`config.mk`:
```
export PLATFORM = asap7
export DESIGN_NAME = pwm_duty_sequencer
export DESIGN_NICKNAME = d
export VERILOG_FILES = /design/src/rtl/pwm_duty_sequencer.sv
export SDC_FILE = /design/constraint.sdc
export NUM_CORES = 1
export LEC_CHECK = 0
export ABC_AREA = 1
export ABC_CLOCK_PERIOD_IN_PS = 230
export BUFFER_PORTS_ARGS = -buffer_cell BUFx4_ASAP7_75t_R
export CAP_MARGIN = 20
export CORE_MARGIN = 1
export CORE_UTILIZATION = 53
export CORNER = TC
export DETAILED_ROUTE_END_ITERATION = 10
export PLACE_DENSITY = 0.82
export SLEW_MARGIN = 0
export SYNTH_ARGS = -nofsm -noshare
export SYNTH_HDL_FRONTEND = slang
export SYNTH_SLANG_ARGS = --single-unit
```
`constraint.sdc`:
```
# times in ps, capacitances in fF
create_clock -name i_clk -period 230 [get_ports i_clk]
set_clock_uncertainty 5 [all_clocks]
set_input_delay 46 -clock i_clk [delete_from_list [all_inputs] [get_ports i_clk]]
set_output_delay 46 -clock i_clk [all_outputs]
set_load 3 [all_outputs]
```
`src/rtl/pwm_duty_sequencer.sv`:
```
// Duty-word sequencer for the Pwm block: static level, sawtooth or triangle ramps.
// Duty only changes on the edge that ends a PWM period, so the PWM never glitches.
//
// state     | meaning
// ST_STATIC | duty follows i_static_duty at every period boundary
// ST_UP     | ramping up (saw-up, or rising half of triangle)
// ST_DOWN   | ramping down (saw-down, or falling half of triangle)
module pwm_duty_sequencer #(
  parameter int HOLD_PERIODS = 8
) (
  input  logic       i_clk,
  input  logic       i_reset,
  input  logic       i_en,
  input  logic [1:0] i_mode,
  input  logic [3:0] i_static_duty,
  output logic [3:0] o_duty,
  output logic       o_dir,
  output logic       o_step,
  output logic [3:0] o_phase
);

  localparam logic [7:0] HOLD_LAST = 8'(HOLD_PERIODS - 1);
  localparam logic [1:0] MODE_STATIC = 2'b00;
  localparam logic [1:0] MODE_TRI    = 2'b10;
  localparam logic [1:0] MODE_DOWN   = 2'b11;

  typedef enum logic [1:0] {ST_STATIC, ST_UP, ST_DOWN} state_t;

  state_t     r_state, w_state_nxt;
  logic [3:0] r_phase;
  logic [3:0] r_duty, w_duty_nxt;
  logic [7:0] r_hold, w_hold_nxt;
  logic [1:0] r_mode_q, w_mode_nxt;
  logic       r_step, w_step_nxt;
  logic       w_boundary;

  assign w_boundary = (r_phase == 4'd15);

  always_ff @(posedge i_clk) begin
    if (i_reset) begin
      r_phase  <= 4'd0;
      r_duty   <= 4'd0;
      r_hold   <= 8'd0;
      r_mode_q <= MODE_STATIC;
      r_step   <= 1'b0;
      r_state  <= ST_STATIC;
    end else begin
      r_phase  <= r_phase + 4'd1;
      r_duty   <= w_duty_nxt;
      r_hold   <= w_hold_nxt;
      r_mode_q <= w_mode_nxt;
      r_step   <= w_step_nxt;
      r_state  <= w_state_nxt;
    end
  end

  always_comb begin
    w_state_nxt = r_state;
    w_duty_nxt  = r_duty;
    w_hold_nxt  = r_hold;
    w_mode_nxt  = r_mode_q;
    w_step_nxt  = 1'b0;
    if (w_boundary && i_en) begin
      if (i_mode != r_mode_q) begin
        // A mode change restarts the hold count; ramps resume from the current duty.
        w_mode_nxt = i_mode;
        w_hold_nxt = 8'd0;
        case (i_mode)
          MODE_STATIC: begin
            w_state_nxt = ST_STATIC;
            w_duty_nxt  = i_static_duty;
          end
          MODE_DOWN: w_state_nxt = ST_DOWN;
          default:   w_state_nxt = ST_UP;
        endcase
      end else if (r_state == ST_STATIC) begin
        w_duty_nxt = i_static_duty;
        w_hold_nxt = 8'd0;
      end else if (r_hold != HOLD_LAST) begin
        w_hold_nxt = r_hold + 8'd1;
      end else begin
        w_hold_nxt = 8'd0;
        w_step_nxt = 1'b1;
        if (r_mode_q == MODE_TRI) begin
          // Endpoints turn around immediately so each is held for one step only.
          if (r_state == ST_UP) begin
            if (r_duty == 4'd15) begin
              w_duty_nxt  = 4'd14;
              w_state_nxt = ST_DOWN;
            end else begin
              w_duty_nxt = r_duty + 4'd1;
            end
          end else begin
            if (r_duty == 4'd0) begin
              w_duty_nxt  = 4'd1;
              w_state_nxt = ST_UP;
            end else begin
              w_duty_nxt = r_duty - 4'd1;
            end
          end
        end else if (r_state == ST_UP) begin
          w_duty_nxt = r_duty + 4'd1;
        end else begin
          w_duty_nxt = r_duty - 4'd1;
        end
      end
    end
  end

  assign o_duty  = r_duty;
  assign o_dir   = (r_state == ST_UP);
  assign o_step  = r_step;
  assign o_phase = r_phase;

endmodule
```
==> flow_summary.toml, run 1 <==
[clock_network]
cts_num_sinks = 21
clk_pin_slew_ps = 40
cts_buffers = 3
cts_root_buf = "BUFx2"
hold_buffers = 0
htree_num_levels = 1
cts_tree = "built"
clk_latency_ps = 49
clock_path_buffers = 2

[drt]
vias_per_cell = 5.757
dr.pass1.iters = 2
ant_nets = 0
wirelength_um = 403
drc = 0
routedWlPerCell_um = 1.380
drt_iter0_markers = 15
vias = 1681

[synth]
synthesis.nets = 184
synth_top_area_cell = "DFFHQNx1"
synth-seq-area-share_pct = 28.23
avgSynthCellArea_um2 = 0.1240
synth-seq-cells = 21
synthCells = 175
netlist_top_cells_area = "DFFHQNx1 (28%), NAND2x1 (10%), AOI21x1 (7.5%)"
syn-cell-area_um2 = 21.70
yosys_warnings = 1
ys_types = 28
synth_top_area_share_pct = 28.23

[die]
ioPinCount = 19
core-area_um2 = 39.23
core.rowCount = 23
die_y_um = 8.397
initial_core_util_pct = 55.30
die_area_um2 = 70.51
die_w_um = 8.397

[final_layout]
register_area_um2 = 6.124
syn2layout_area_growth_pct = 38.31
nNetsFinal = 256
drive_gt1_share_pct = 50.00
fin_util_pct = 76.48
antenna_cells = 0
multiInputGateArea_um2 = 14.04
finalNonFillerCells = 292
fillers = 178

[power]
p_per_area_nw_per_um2 = 6751
p_leak_nw = 35.23
peakVddDrop_mv = 3.303

[min_path]
hold_path_class = "in2reg"

[sta]
hold_slack_ps = 20.73
final_max_slew_viol_count = 0
rsz0062_at_grt = "yes"
tightest_slew_ps = 52.89
setup_viol = 15
hold_violations = 0
fin_crit_ps = 245.6
slew_headroom_pct = 83.47
fin_crit_sh_pct = 106.8
max_freq_mhz = 4072
tns_ps = -158.1
setup_slack_ps = -15.60

[setup_path]
path_class = "reg2reg"
cp-start-kind = "register"
crit_path_start = "r_mode_q[0]$_SDFFE_PP0P_"
crit_buf_inv = 1
endpoint_kind = "register"
required_ps = 260
crit_end = "r_hold[7]$_SDFFE_PP0P_"
r2r_end = "r_hold[7]$_SDFFE_PP0P_"
worstPathMaxFanout = 4
crit_family = "flip-flops"
r2r_cells = 7
crit_top_cell = "AOI21x1"
cp_cell_sequence = "XOR2x2, AND3x4, NAND2x2, BUFx3, AOI21x1, NAND2x1, AOI21x1"
critPathArrivalTime_ps = 275
crit_cells = 7
critPathMaxStageDelay_ps = 71
reg2reg_setup_slack_ps = -16
r2r_start = "r_mode_q[0]$_SDFFE_PP0P_"
cpMaxStageDelayCell = "DFFHQNx1"

[global_route]
grt_max_degree = 16
grt_pass1_wl_um = 697
grt_pass1_vias = 1718
gr-total-overflow = 0
gr-usage-all-layers_pct = 7.706

[place]
io_buffers = 18
pre_cts_slack_ps = -17.59
dp_cells = 275
post-dp-hpwl_um = 307.7
gp_congestion = 0.5013

[job]
drv_cap = 0

[status]
violations = "setup timing"
outcome = "complete, but fails checks"
kinds of logic (layout without fill, tap and decap cells):
family	count (synthesis)	count (layout)	share of synthesized area, %
AND/OR/NAND/NOR	81	81	40.59
AO/OA/AOI/OAI	40	40	19.62
buffers and inverters	27	98	7.056
flip-flops	21	21	28.23
XOR/XNOR	6	6	4.503
synth_stat cells (all sizes together):
cell type and number:
XNOR2 2, OA211 2, AO21 11, AND2 7
NAND3 8, OAI21 6, AOI21 14, NOR2 24
DFFHQN 21, OR3 2, XOR2 4, OR2 2
NOR3 2, AND3 7, NAND2 29, OA21 7
INV 24, BUF 3
sequential cells by signal, indices dropped and copies added, names as in the netlist:
| name | count |
|---|---|
| o_step | 1 |
| r_mode_q | 2 |
| o_duty | 4 |
| r_state | 2 |
| o_phase | 4 |
| r_hold | 8 |
report_power, final:
part           internal [W]  switching, W  leakage (nW)  total [W]
Combinational     0.0000128     0.0000127          30.1  0.0000255
Sequential         0.000108    0.00000106          4.61   0.000109
Clock             0.0000317     0.0000360         0.512  0.0000677
Total              0.000153     0.0000498          35.2   0.000203
cell type report:
class	count	share of cell area [%]
tap	46	4.470
sequential	21	20.41
multi-input combinational	127	46.79
timing repair buffer	70	22.64
clock buffer	4	1.409
inverter	24	4.276
cells in the final DEF, fill, tap and decap left out, types with 10 or more instances in the layout:
master,Yosys,final
BUFx3,0,46
NAND2x1,25,25
NOR2x1,18,18
AOI21x1,14,14
BUFx4,0,14
INVx1,21,15
AO21x1,10,10
DFFHQNx1,21,21
per-layer routing:
metal  vias up  wire length (µm)  global-route usage, %  part of all wire, %
M2         905               149                  15.79                   37
M3          68               212                  17.19                   53
M6           0                 0                      0                    0
M7           -                 0                      0                    0
M1         697                 -                      -                    -
M4          11                30                  1.981                  7.4
M5           0                10                  2.205                  2.5
per-stage QoR:
stage               cell area, µm²  total power (W)
floorplan                    21.74        0.0001294
detailed placement           28.10        0.0001399
global route                 30.01        0.0002062
global placement             28.10        0.0001393
finish                       30.01        0.0002026
CTS                          29.77        0.0002022
timing repair:
item                                    4_1_cts  5_1_grt
setup buffers                                12        1
resized for setup                            10        8
endpoints found under the setup margin       20       20
pin swaps                                     6        3
gates cloned                                  0        0
worst min-delay path by stage:
| stage | start | end | slack, ps | cells past startpoint |
|---|---|---|---|---|
| floorplan | i_mode[0] | r_mode_q[0]$_SDFFE_PP0P_ | 60 | 1 |
| global placement | r_state[1]$_SDFFE_PP0P_ | r_state[1]$_SDFFE_PP0P_ | 65 | 2 |
| detailed placement | o_phase[3]$_SDFF_PP0_ | o_phase[3]$_SDFF_PP0_ | 66 | 2 |
| CTS | i_reset | r_hold[2]$_SDFFE_PP0P_ | 20 | 2 |
| global route | i_reset | r_state[0]$_SDFFE_PP0P_ | 19 | 2 |
| finish | i_reset | r_state[0]$_SDFFE_PP0P_ | 21 | 2 |
worst register-to-register path, stage by stage, from the launching register on:
cell      delay, ps
DFFHQNx1         71
XOR2x2           47
AND3x4           30
NAND2x2          16
BUFx3            25
AOI21x1          13
NAND2x1          12
AOI21x1          12
Note: power is estimated with default switching activity, not from simulation.
==> inputs of run 2 (changes only) <==
--- a/config.mk
+++ b/config.mk
@@ -5,15 +5,14 @@
 export SDC_FILE = /design/constraint.sdc
 export NUM_CORES = 1
 export LEC_CHECK = 0
-export ABC_AREA = 1
 export ABC_CLOCK_PERIOD_IN_PS = 230
 export BUFFER_PORTS_ARGS = -buffer_cell BUFx4_ASAP7_75t_R
 export CAP_MARGIN = 20
 export CORE_MARGIN = 1
-export CORE_UTILIZATION = 53
+export CORE_UTILIZATION = 52
 export CORNER = TC
 export DETAILED_ROUTE_END_ITERATION = 10
-export PLACE_DENSITY = 0.82
+export PLACE_DENSITY = 0.81
 export SLEW_MARGIN = 0
 export SYNTH_ARGS = -nofsm -noshare
 export SYNTH_HDL_FRONTEND = slang
==> run 2 against run 1 <==
  * The flow still finishes with violations (setup timing)
  * Core utilization up 3.2 points
  * Sequential power is essentially flat
  * Register-to-register slack lost 21 ps
  * Synthesized area is 12% lower
  * Hold slack got worse by 11 ps
  * Worst setup slack lost 21 ps
  * Combinational power grew 4%
  * Via count fell by 4.0%
==> flow_summary.toml, run 2 <==
[place]
dp_cells = 240
io_buffers = 18
post-dp-hpwl_um = 288
gp_congestion = 0.5207
placed_area_um2 = 24.64
pre_cts_slack_ps = -41.90

[synth]
synth-seq-cells = 21
syn-cell-area_um2 = 19.14
yosysMostFrequentCell = "DFFHQNx1"
synth_top_area_cell = "DFFHQNx1"
synth_xor_area_share_pct = 5.864
yosys_warnings = 1
synth_top_area_share_pct = 31.99
synth_comb_area_leader = "simple AND/OR/NAND/NOR gates"
avgSynthCellArea_um2 = 0.1227
synthArstFlopShare_pct = 0
ys_types = 29
synth-simple-area-share_pct = 28.56
synth-seq-area-share_pct = 31.99
synthCells = 156
netlist_top_cells_area = "DFFHQNx1 (32%), NAND2x1 (5.5%), OA211x2 (4.9%)"
synthesis.nets = 165
synth_compound_area_share_pct = 24.68
synth_fa_ha_area_share_pct = 0
synth_common_cells = "DFFHQNx1 (21), INVx1 (20), NAND2x1 (12)"
synth_top_flop_cell = "DFFHQNx1"

[setup_path]
worstPathMaxFanout = 3
cp-start-kind = "register"
critPathArrivalTime_ps = 300
crit_path_start = "o_phase[0]$_SDFF_PP0_"
cpMaxStageDelayCell = "DFFHQNx1"
r2r_start = "o_phase[0]$_SDFF_PP0_"
critPathMaxStageDelay_ps = 60
required_ps = 263
cp_cell_sequence = "OR3x1, OR5x1, OR4x1, XOR2x2, AND2x4"
path_class = "reg2reg"
endpoint_kind = "register"

[global_route]
gr-total-overflow = 0
gr-usage-all-layers_pct = 8.051
grt_pass1_wl_um = 687
grt_pass1_vias = 1558
grt_max_degree = 14

[sta]
rsz0062_at_grt = "yes"
fin_crit_ps = 266.6
setup_slack_ps = -36.64
slew_headroom_pct = 82.57
max_freq_mhz = 3750
tightest_slew_ps = 55.78
hold_violations = 0
final_max_slew_viol_count = 0
fin_crit_sh_pct = 115.9
setup_viol = 15

[drt]
vias = 1614
routedWlPerCell_um = 1.605
vias_per_cell = 6.137
ant_nets = 0
dr.pass1.iters = 2
drt_iter0_markers = 15
wirelength_um = 422
drc = 0

[clock_network]
clock_path_buffers = 2
htree_num_levels = 1
clk_latency_ps = 50
clk_pin_slew_ps = 42
cts_root_buf = "BUFx2"
hold_buffers = 0
cts_tree = "built"
cts_num_sinks = 21
cts_buffers = 3

[min_path]
hold_path_startpoint = "i_reset"
hold_path_class = "in2reg"

[final_layout]
antenna_cells = 0
finalNonFillerCells = 263
drive_gt1_share_pct = 54.79
syn2layout_area_growth_pct = 48.21
final_cell_mix = "BUFx3 (42), DFFHQNx1 (21), BUFx6f (13), INVx1 (11)"
final_area_um2 = 28.37
final_common_cell = "BUFx3"
fillers = 156
nNetsFinal = 229
regMostFlops = "r_hold"
largest_reg_flops = 8
fin_util_pct = 79.69

[power]
peakVddDrop_mv = 2.948
p_per_area_nw_per_um2 = 8051
power_w = 0.0002284
p_leak_nw = 35.75

[die]
die_y_um = 8.067
core.rowCount = 22
initial_core_util_pct = 53.77
core-area_um2 = 35.60
ioPinCount = 19
die_w_um = 8.067
die_area_um2 = 65.08

[status]
violations = "setup timing"
outcome = "complete, but fails checks"

[job]
drv_cap = 0
==> run 2: logic make-up (layout without fill, tap and decap cells) <==
kind of cell              Yosys count  after routing
and+or+nand+nor                    58             59
AOI/OAI and AO/OA                  40             40
buffers and inverters              30             92
DFF                                21             21
xor gates and xnor gates            7              7
==> run 2: through the flow <==
stage	setup TNS (ps)	hold slack (ps)
2_1_floorplan	-317.1	55.18
3_3_place_gp	-357.2	69.81
3_5_place_dp	-392.7	70.34
4_1_cts	-285.4	9.381
5_1_grt	-415.1	9.790
6_report	-330.2	10.06
==> run 2: worst max-delay path: cells and delay by family, from the launching register on <==
kind / cells / cell delay (ps)
AND/OR/NAND/NOR: 4 / 152
XOR/XNOR: 1 / 37
flip-flops: 1 / 60
==> run 2: final cells by class <==
cell class	instances	area, µm²	area share (%)
Clock buffer	4	0.6561	2.312
Multi-Input combinational cell	106	12.16	42.86
Timing Repair Buffer	68	7.086	24.97
Inverter	20	1.064	3.751
Tap cell	44	1.283	4.522
Sequential cell	21	6.124	21.58
==> run 2: power breakdown <==
part | switching [W] | leakage [nW] | total [W] | internal [W]
clock | 0.0000363 | 0.921 | 0.0000928 | 0.0000565
sequential | 0.000000656 | 4.61 | 0.000109 | 0.000109
combinational | 0.0000115 | 30.2 | 0.0000264 | 0.0000149
==> run 2: what timing repair did <==
| item | in CTS | in global routing |
|---|---|---|
| resized for setup | 23 | 18 |
| pin swaps | 13 | 13 |
| setup buffers | 19 | 4 |
| gates cloned | 0 | 1 |
| setup endpoints to repair | 23 | 25 |
==> run 2: layer usage <==
layer / vias up / track usage [%] / wire length [µm] / share of wire [%]
M7: - / 0 / 0 / 0
M6: 0 / 0 / 0 / 0
M4: 6 / 2.580 / 31 / 7.3
M2: 874 / 17.09 / 159 / 38
M3: 68 / 17.68 / 224 / 53
M5: 0 / 1.388 / 6 / 1.4
M1: 666 / - / - / -
==> run 2: final timing paths <==
check / end / slack, ps / cells past startpoint
worst min register to register: o_phase[0]$_SDFF_PP0_ / 75 / 2
worst max-delay path: r_hold[7]$_SDFFE_PP0P_ / -37 / 5
worst min-delay path: r_hold[2]$_SDFFE_PP0P_ / 10 / 2
worst max register to register: r_hold[7]$_SDFFE_PP0P_ / -37 / 5
